$ cat src/rtl/fetch_unit.sv
// Instruction fetch stage: owns the PC, issues one outstanding word read at a
// time, and buffers returned instructions in a small FIFO for the control unit.
// A redirect flushes the buffer; a read already in flight is drained and its
// data thrown away.
module fetch_unit #(
  parameter logic [31:0] RESET_PC   = 32'h0000_0000,
  parameter int          FIFO_DEPTH = 2
) (
  input  logic        clk_i,
  input  logic        reset_i,
  input  logic        inst_consume_i,
  input  logic        redirect_i,
  input  logic [31:0] redirect_pc_i,
  input  logic        mem_ack_i,
  input  logic [31:0] mem_data_i,
  output logic [31:0] inst_o,
  output logic [31:0] inst_pc_o,
  output logic        inst_ready_o,
  output logic        mem_req_o,
  output logic [31:0] mem_addr_o
);
  localparam int PW = $clog2(FIFO_DEPTH);
  localparam int CW = PW + 1;

  localparam logic [1:0] S_IDLE  = 2'd0;
  localparam logic [1:0] S_WAIT  = 2'd1;
  localparam logic [1:0] S_DRAIN = 2'd2;

  typedef struct packed {
    logic [31:0] inst;
    logic [31:0] pc;
  } fq_entry_t;

  fq_entry_t       fq [FIFO_DEPTH];
  logic [PW-1:0]   rd_ptr, wr_ptr;
  logic [CW-1:0]   count, count_next;
  logic [1:0]      state;
  logic [31:0]     fetch_pc, pc_inc, redir_pc;
  logic            push, pop, credit;
  logic            unused_redir_lo;

  // Low address bits of a redirect target are dropped (word aligned fetch).
  assign unused_redir_lo = ^redirect_pc_i[1:0];
  assign redir_pc        = {redirect_pc_i[31:2], 2'b00};
  assign pc_inc          = fetch_pc + 32'd4;

  // Redirect wins over push/pop; the FIFO is simply cleared that cycle.
  assign push       = (state == S_WAIT) && mem_ack_i && !redirect_i;
  assign pop        = inst_ready_o && inst_consume_i && !redirect_i;
  assign count_next = count + CW'(push) - CW'(pop);
  assign credit     = count_next < CW'(FIFO_DEPTH);

  // Head of the FIFO, forced to zero when empty.
  assign inst_ready_o = (count != '0);
  assign inst_o       = inst_ready_o ? fq[rd_ptr].inst : 32'h0;
  assign inst_pc_o    = inst_ready_o ? fq[rd_ptr].pc   : 32'h0;

  // FIFO storage write; contents are don't-care while not counted.
  always_ff @(posedge clk_i) begin
    if (push) fq[wr_ptr] <= '{inst: mem_data_i, pc: mem_addr_o};
  end

  // Fetch FSM, PC and FIFO bookkeeping.
  always_ff @(posedge clk_i) begin
    if (reset_i) begin
      state      <= S_IDLE;
      fetch_pc   <= RESET_PC;
      count      <= '0;
      rd_ptr     <= '0;
      wr_ptr     <= '0;
      mem_req_o  <= 1'b0;
      mem_addr_o <= 32'h0;
    end else if (redirect_i) begin
      count    <= '0;
      rd_ptr   <= '0;
      wr_ptr   <= '0;
      fetch_pc <= redir_pc;
      case (state)
        S_WAIT, S_DRAIN: begin
          // A pending read must still complete before a new one is issued.
          if (mem_ack_i) begin
            state     <= S_IDLE;
            mem_req_o <= 1'b0;
          end else begin
            state <= S_DRAIN;
          end
        end
        default: begin
          state     <= S_IDLE;
          mem_req_o <= 1'b0;
        end
      endcase
    end else begin
      count <= count_next;
      if (push) wr_ptr <= wr_ptr + 1'b1;
      if (pop)  rd_ptr <= rd_ptr + 1'b1;
      case (state)
        S_IDLE: begin
          if (credit) begin
            state      <= S_WAIT;
            mem_req_o  <= 1'b1;
            mem_addr_o <= fetch_pc;
          end
        end
        S_WAIT: begin
          if (mem_ack_i) begin
            fetch_pc <= pc_inc;
            // Back-to-back request when the buffer still has room.
            if (credit) begin
              mem_addr_o <= pc_inc;
            end else begin
              state     <= S_IDLE;
              mem_req_o <= 1'b0;
            end
          end
        end
        S_DRAIN: begin
          if (mem_ack_i) begin
            state     <= S_IDLE;
            mem_req_o <= 1'b0;
          end
        end
        default: begin
          state     <= S_IDLE;
          mem_req_o <= 1'b0;
        end
      endcase
    end
  end
endmodule

$ cat config.mk
export PLATFORM = asap7
export DESIGN_NAME = fetch_unit
export DESIGN_NICKNAME = d
export VERILOG_FILES = /design/src/rtl/fetch_unit.sv
export SDC_FILE = /design/constraint.sdc
export NUM_CORES = 1
export LEC_CHECK = 0
export ABC_AREA = 1
export BUFFER_PORTS_ARGS = -buffer_cell BUFx4_ASAP7_75t_R
export CORE_UTILIZATION = 50
export CORNER = TC
export CTS_CLUSTER_DIAMETER = 25
export DETAILED_ROUTE_END_ITERATION = 10
export PLACE_DENSITY = 0.83
export REMOVE_ABC_BUFFERS = 1
export SLEW_MARGIN = 20
export SYNTH_ARGS = -nofsm -noshare
export SYNTH_HDL_FRONTEND = slang
export SYNTH_SLANG_ARGS = --single-unit
export TNS_END_PERCENT = 1
$ cat constraint.sdc
# times in ps, capacitances in fF
create_clock -name clk_i -period 680 [get_ports clk_i]
set_input_delay 34 -clock clk_i [delete_from_list [all_inputs] [get_ports clk_i]]
set_output_delay 34 -clock clk_i [all_outputs]
set_load 3 [all_outputs]
==> impl_metrics.toml, run 1 <==
[die]
dieArea_um2 = 369
io_pins = 167
core_um2 = 292
rows = 63
die_h_um = 19.2
dieWidth_um = 19.2
start_util_pct = 50.7

[sta]
clock-skew-final_ps = 7.42
slew_violations = 0
max_freq_mhz = 2080
fin_hold_ws_ps = 5.55
rsz0062_at_grt = "false"
setup_viol = 0
fin_crit_sh_pct = 70.6
period_minus_slack_ps = 480
worst-slew-pin-transition_ps = 267
slew_headroom_pct = 16.6
finalHoldViolations = 0

[power]
power.internal_uw = 675
switching_share_pct = 26.0
vdd_drop_max_mv = 2.17
powerDensity_nw_per_um2 = 5200
p_switching_uw = 238
comb_power_share_pct = 20.8
clkPwrFrac_pct = 31.2
share_seq_of_total_power_pct = 48.0
power_uw = 913
power.leakage_uw = 0.165

[cts]
htree_levels = 4
cts_buffers = 17
cts.sinks = 192
cts.clk_slew.worst_paths_ps = 17
cts_tree = "done"
cts_buffer_depth = 2
worstSkewPairLatency_ps = 88
root_buffer = "BUFx4"
cts_resized = 0

[yosys]
yosysWarnings = 1
synth.avg_cell_area_um2 = 0.124
synthArstFlopShare_pct = 0
ys_ff_latch = 192
ys.flop_type = "DFFHQNx1"
syn_area_um2 = 148
yosysSeqAreaShare_pct = 37.8
yosysTopAreaCell = "DFFHQNx1"
yosysUniqueCellTypes = 35
yosysTopAreaCellShare_pct = 37.8
netlist_instances = 1197
synth.top_cells.by_area = "DFFHQNx1 38%, NAND2x1 10%, OA21x2 6.0%"

[detailed_routing]
postRouteWirelength_um = 2940
ant_nets = 0
dr.pass1.iters = 4
vias = 10600
wl_m4_um = 283
route.m3.wl_um = 1460
viasPerCell = 6.86
routedWlPerCell_um = 1.90
drc = 0
drtIter0Drc = 164
wl_m2_um = 1110

[flow_run]
drv_cap = 0

[global_routing]
grt_overflow = 0
grt_max_degree = 111
grt_pass1_vias = 9992
grt_pass1_wl_um = 4690
track_usage_pct = 9.72

[cells_and_area]
diodes = 0
syn_to_final_growth_pct = 18.5
finalNetCount = 1475
drive_gt1_share_pct = 39.8
final_util_pct = 60.1

[worst_setup_path]
r2r_cells = 7
rr_endpoint = "fq[0][13]"
max_stage_delay_ps = 159
crit_required_ps = 646
reg2reg_slack_ps = 205
crit_buf_inv = 2
end_kind = "output port"
worstSetupEndpoint = "inst_pc_o[16]"
crit_arrival_ps = 446
worstPathMaxFanout = 75
crit_family = "flip-flops"
crit_slowest_cell = "DFFHQNx3"
worst-setup-path-type = "flop to output port"
setup.worst_path.start_class = "flop"
worst_r2r_startpoint = "state[0]"
path_depth = 3
crit_path_cell_trace = "BUFx6f, OA211x2, BUFx4"

[place]
io_buffers = 160
gp_congestion = 0.520
dpl.hpwl_um = 1920

[outcome]
status = "complete, no violations"

[worst_hold_path]
min_path_type = "input port to flop"
holdPathStages = 4
hp-start = "mem_data_i[22]"
==> cells in the mapped netlist, drive strengths merged, types with 3 or more instances <==
master	n
AO22	29
INV	154
OAI21	23
DFFHQN	192
OA211	63
AND3	46
NAND3	18
BUF	80
NOR3	3
NOR2	118
AND2	37
AOI21	26
OA21	87
XOR2	21
AO21	115
NAND2	178
==> cell families (layout without fill, tap and decap cells) <==
family                    Yosys count  count (layout)  share of synthesized area (%)
other                               1               4                         0.0295
xor gates and xnor gates           21              21                           2.27
buffers and inverters             234             453                           9.06
DFF                               192             192                           37.8
AOI/OAI and AO/OA                 346             346                           24.6
and+or+nand+nor                   403             403                           26.2
==> metal layers <==
| metal | share of wire (%) | track usage [%] |
|---|---|---|
| M7 | 0 | 0 |
| M6 | 0 | 0 |
| M5 | 2.7 | 2.14 |
| M4 | 9.6 | 3.12 |
| M3 | 50 | 20.3 |
| M2 | 38 | 21.6 |
==> sequential cells by signal, summed over array words and instances, names as in the netlist, named ones only <==
name        cells
fq            124
rd_ptr          1
mem_addr_o     30
state           2
fetch_pc       30
wr_ptr          1
mem_req_o       1
count           2
==> worst min path at each step <==
stage                     slack, ps              to
final                             6       fq[1][54]
after global routing            0.2       fq[1][63]
after CTS                       0.7       fq[1][38]
after detailed placement         59  mem_addr_o[15]
after global placement           59  mem_addr_o[15]
after floorplan                  29       mem_req_o
==> per-stage QoR <==
| stage | setup slack [ps] | instance area, um2 | TNS (ps) | cells |
|---|---|---|---|---|
| floorplan | -136 | 142 | -8463 | 1120 |
| global placement | 245 | 163 | 0 | 1415 |
| detailed placement | 237 | 163 | 0 | 1417 |
| CTS | 216 | 175 | 0 | 1536 |
| global route | 189 | 176 | 0 | 1545 |
| finish | 200 | 176 | 0 | 1545 |
==> final cells by class <==
type / instances / area (um2)
tie cells: 4 / 0.175
multi-input cells: 770 / 78.7
flip-flops and latches: 192 / 56.0
clock buffers: 27 / 5.31
clock inverters: 5 / 0.394
inverters: 154 / 6.85
fillers: 1463 / 116
well taps: 126 / 3.67
repair buffers: 267 / 24.5
==> worst reg2reg max path, stage delays in order (launching register included) <==
cell and delay (ps):
DFFHQNx1 68, INVx3 24, NAND3x2 40, NOR2x1 30, BUFx3 64, NAND2x1 44
BUFx6f 70, OA21x2 121
==> cells in the final DEF, fill, tap and decap left out, types with 2 or more instances in the layout <==
master / n
BUFx2: 99
AO21x2: 18
BUFx10: 19
AO21x1: 97
AND3x1: 46
XOR2x2: 21
BUFx6f: 4
AND2x2: 37
OAI21x1: 23
BUFx3: 7
BUFx4f: 2
DFFHQNx1: 191
INVx3: 5
INVx2: 3
AOI21x1: 26
BUFx24: 2
TIELOx1: 4
OA211x2: 63
NAND2x2: 7
AO22x1: 29
BUFx4: 161
NOR3x1: 3
NAND2x1: 171
OA21x2: 87
NOR2x2: 26
NOR2x1: 92
INVx1: 149
NAND3x1: 17
==> power groups by stage <==
stage	sequential (uW)	combinational, uW	clock (uW)
2_1_floorplan	447	146	0
3_3_place_gp	449	178	0
3_5_place_dp	450	180	0
4_1_cts	438	189	288
5_1_grt	440	200	296
6_report	438	190	285
==> timing repair <==
action                     4_1_cts  5_1_grt
hold buffers                    87        9
setup buffers                    0        0
hold endpoints to repair        88        9
setup endpoints to repair        0        0
Power figures use the tool's default switching activity.
==> run 2, diff against run 1 <==
==> constraint.sdc (replaced) <==
# times in ps, capacitances in fF
create_clock -name clk_i -period 471 [get_ports clk_i]
set_input_delay 23.55 -clock clk_i [delete_from_list [all_inputs] [get_ports clk_i]]
set_output_delay 23.55 -clock clk_i [all_outputs]
set_load 3 [all_outputs]
==> impl_metrics.toml, run 2 (synthesis results as in run 1) <==
[cts]
cts_buffers = 17
htree_levels = 4
cts_tree = "done"
cts_hold_buf = 112
cts_resized = 0
cts_setup_buffers = 0
cts.clk_slew.worst_paths_ps = 20
worstSkewPairLatency_ps = 88
root_buffer = "BUFx4"
cts_buffer_depth = 2
cts.sinks = 192

[worst_hold_path]
holdPathStages = 4
min_path_type = "input port to flop"

[power]
clkPwrFrac_pct = 31.2
comb_power_share_pct = 21.6
switching_share_pct = 27.9
powerDensity_nw_per_um2 = 7410
power.internal_uw = 964
power_uw = 1340
power.leakage_uw = 0.171
vdd_drop_max_mv = 2.74
share_seq_of_total_power_pct = 47.1
p_switching_uw = 374

[die]
io_pins = 167
rows = 63
dieWidth_um = 19.2
start_util_pct = 50.7
core_um2 = 292
dieArea_um2 = 369
die_h_um = 19.2

[global_routing]
grt_pass1_vias = 9963
grt_overflow = 0
track_usage_pct = 9.69
grt_max_degree = 97
grt_pass1_wl_um = 4700

[cells_and_area]
ff_latch_area_um2 = 56.0
largest_register_ffs = 124
fillers = 1426
diodes = 0
mostFrequentLayoutCell = "DFFHQNx1"
syn_to_final_growth_pct = 21.8
final_cell_mix = "191 x DFFHQNx1, 171 x NAND2x1, 161 x BUFx4"
largest_register = "fq"
drive_gt1_share_pct = 41.6
finalNetCount = 1519
top_regs = "fq: 124 flops, fetch_pc: 30 flops, mem_addr_o: 30 flops"
multi_input_area_um2 = 78.7
final_cells = 1589
final_util_pct = 61.8

[place]
dpl.hpwl_um = 1960
dp_cells = 1420
io_buffers = 160
gp_congestion = 0.527

[worst_setup_path]
crit_arrival_ps = 520
setup.worst_path.start_class = "flop"
r2r_cells = 8
crit_required_ps = 541
worstPathMaxFanout = 96
end_kind = "flop"
worst-setup-path-type = "flop to flop"

[sta]
setup_viol = 0
worst-slew-pin-transition_ps = 211
clock-skew-final_ps = 7.77
period_minus_slack_ps = 450
slew_violations = 0
fin_crit_sh_pct = 95.4
max_freq_mhz = 2220
slew_headroom_pct = 34.1
rsz0062_at_grt = "false"
finalHoldViolations = 0

[flow_run]
drv_cap = 0

[detailed_routing]
drtIter0Drc = 227
dr.pass1.iters = 3
drc = 0
routedWlPerCell_um = 1.88
postRouteWirelength_um = 2980
ant_nets = 0
vias = 10800
viasPerCell = 6.78

[outcome]
status = "complete, no violations"
[run 2: changes by cell type in the layout (fill, tap and decap cells not counted), sizes merged]
cell,delta
BUF,+38
INV,+1
CKINVDC,+5
[run 2: final cells by class]
cell class              instances  area share, %
repair buffers                311           15.6
multi-input cells             770           43.6
clock inverters                11           1.27
well taps                     126           2.04
clock buffers                  21           2.48
tie cells                       4         0.0969
inverters                     154           3.80
flip-flops and latches        192           31.0
[run 2: path summary, 6_finish.rpt]
check,startpoint,endpoint,slack (ps)
worst min register to register,rd_ptr,flop,58
worst max-delay path,state[0],fq[0][14],21
worst max register to register,state[0],fq[0][14],21
worst min-delay path,redirect_pc_i[10],fetch_pc[10],3
[run 2: metal layers]
layer / vias to the layer above / global-route usage (%) / wire length (um)
M5: 0 / 2.24 / 79
M6: 0 / 0 / 0
M2: 5820 / 21.9 / 1150
M3: 470 / 20.3 / 1500
M4: 96 / 2.61 / 258
M1: 4383 / - / -
M7: - / 0 / 0
[run 2: stage by stage]
step	hold WS (ps)	area, um2	TNS (ps)	setup slack (ps)
floorplan	18.3	142	-39086	-345
global placement	58.9	164	0	82.9
detailed placement	59.3	164	0	78.7
CTS	0.0125	179	0	70.2
global route	0.203	180	0	22.7
finish	2.88	180	0	21.4
[run 2: critical path, stage by stage (launching register included)]
cell and delay, ps:
DFFHQNx1 68, INVx3 26, NAND3x2 30, NOR2x1 24, BUFx3 69, NAND2x1 36, BUFx24 42, NAND2x1 38
OA21x2 27
[run 2: power by group through the flow]
stage               Combinational [uW]  Clock (uW)  Sequential [uW]
finish                             290         418              631
global placement                   257           0              648
detailed placement                 261           0              649
global route                       304         435              634
CTS                                286         421              632
floorplan                          211           0              645
==> run 3, diff against run 2 <==
--- a/config.mk
+++ b/config.mk
@@ -6,7 +6,7 @@
 export NUM_CORES = 1
 export LEC_CHECK = 0
 export ABC_AREA = 1
-export BUFFER_PORTS_ARGS = -buffer_cell BUFx4_ASAP7_75t_R
+export BUFFER_PORTS_ARGS = -buffer_cell BUFx3_ASAP7_75t_R
 export CORE_UTILIZATION = 50
 export CORNER = TC
 export CTS_CLUSTER_DIAMETER = 25
==> impl_metrics.toml, run 3 (synthesis results as in run 1) <==
[sta]
slew_violations = 0
worst-slew-pin-transition_ps = 195
clock-skew-final_ps = 5.60
fin_hold_ws_ps = 5.76
max_freq_mhz = 2330
finalHoldViolations = 0
slew_headroom_pct = 39.0
rsz0062_at_grt = "false"
setup_viol = 0
fin_crit_sh_pct = 91.2
period_minus_slack_ps = 429

[worst_setup_path]
setup.worst_path.start_class = "flop"
r2r_cells = 9
worstPathMaxFanout = 102
worst_r2r_startpoint = "state[0]"
crit_slowest_cell = "BUFx3"
worst-setup-path-type = "flop to flop"
max_stage_delay_ps = 68
crit_path_frequent_cell = "NAND2x1"
rr_endpoint = "fq[0][44]"
crit_required_ps = 542
reg2reg_slack_ps = 42
end_kind = "flop"
crit_path_cell_trace = "INVx3, NAND3x2, NOR2x1, BUFx3, NAND2x1, BUFx24, NAND2x1, OA21x2, BUFx2"
crit_arrival_ps = 501

[detailed_routing]
vias = 10800
routedWlPerCell_um = 1.85
ant_nets = 0
drc = 0
drtIter0Drc = 231
postRouteWirelength_um = 2980
viasPerCell = 6.73
dr.pass1.iters = 4

[outcome]
status = "complete, no violations"

[cells_and_area]
mostFrequentLayoutCell = "DFFHQNx1"
syn_to_final_growth_pct = 20.5
drive_gt1_share_pct = 42.4
diodes = 0
stdcell_area_um2 = 179
largest_register_ffs = 124
largest_register = "fq"
final_cells = 1609
final_cell_mix = "191 x DFFHQNx1, 171 x NAND2x1, 168 x BUFx3"
top_regs = "fq: 124 flops, fetch_pc: 30 flops, mem_addr_o: 30 flops"
finalNetCount = 1539

[flow_run]
drv_cap = 0

[place]
dpl_cell_area_um2 = 161
dp_cells = 1419
io_buffers = 160
dpl.hpwl_um = 1960
gp_congestion = 0.522

[worst_hold_path]
hp-start = "mem_data_i[15]"
holdPathStages = 5
min_to = "fq[1][47]"
min_path_type = "input port to flop"

[cts]
cts.sinks = 192
worstSkewPairLatency_ps = 86
root_buffer = "BUFx4"
htree_levels = 4
cts_buffer_depth = 2
cts.clk_slew.worst_paths_ps = 18
cts_buffers = 17
cts_setup_buffers = 0
cts_tree = "done"

[global_routing]
grt_pass1_wl_um = 4850
track_usage_pct = 9.98
grt_max_degree = 103
grt_pass1_vias = 10400
grt_overflow = 0

[die]
dieWidth_um = 19.2
die_h_um = 19.2
dieArea_um2 = 369
start_util_pct = 50.7
io_pins = 167
core_um2 = 292
rows = 63

[power]
vdd_drop_max_mv = 3.47
power.leakage_uw = 0.168
powerDensity_nw_per_um2 = 7580
## run 3: cell count changes in the layout (fill, tap and decap cells not counted), sizes merged
cell,change
BUF,+27
CKINVDC,-5
INV,-2
## run 3: final cells by class
type	count	area [um2]
fill	1433	113
inverter	154	6.85
timing repair buffer	331	27.2
clock inverter	4	0.321
sequential	192	56.0
multi-input combinational	770	78.7
clock buffer	28	5.61
tap	126	3.67
tie	4	0.175
## run 3: timing repair
action,in CTS,in global routing
endpoints found under the hold margin,102,1
hold buffers,157,1
gates resized for setup,0,0
## run 3: per-stage QoR
step           setup WS (ps)  util, %  setup TNS [ps]  total power [uW]
4_1_cts                 63.3     61.1               0              1360
3_5_place_dp            80.5     55.2               0               906
2_1_floorplan           -345        -          -39086               856
3_3_place_gp            85.7     55.2               0               901
5_1_grt                 33.2     61.2               0              1390
6_report                41.6     61.2               0              1350
## run 3: worst max-delay path, delay by kind of cell, from the launching register on
family / cells / cell delay (ps)
buf+inv: 4 / 158
simple gates: 4 / 121
flops: 1 / 66
compound gates: 1 / 26
## run 3: how the worst max path moves through the flow
stage                endpoint  slack [ps]  cells after the start  startpoint
floorplan           fq[0][10]        -345                      5    state[0]
global placement    fq[0][14]          86                      7    state[0]
detailed placement  fq[0][12]          80                      6    state[1]
CTS                 fq[0][44]          63                      8    state[0]
global route        fq[0][58]          33                      9    state[0]
finish              fq[0][44]          42                      9    state[0]
## run 3: metal layers
layer	track usage, %	vias to the layer above	wire length (um)
M6	0	0	0
M5	2.42	0	85
M4	2.33	107	251
M1	-	4423	-
M3	21.4	566	1500
M2	22.2	5738	1140
M7	0	-	0
## run 3: power breakdown
part	switching, uW	internal, uW
Clock	175	248
Sequential	50.4	582
Combinational	125	173
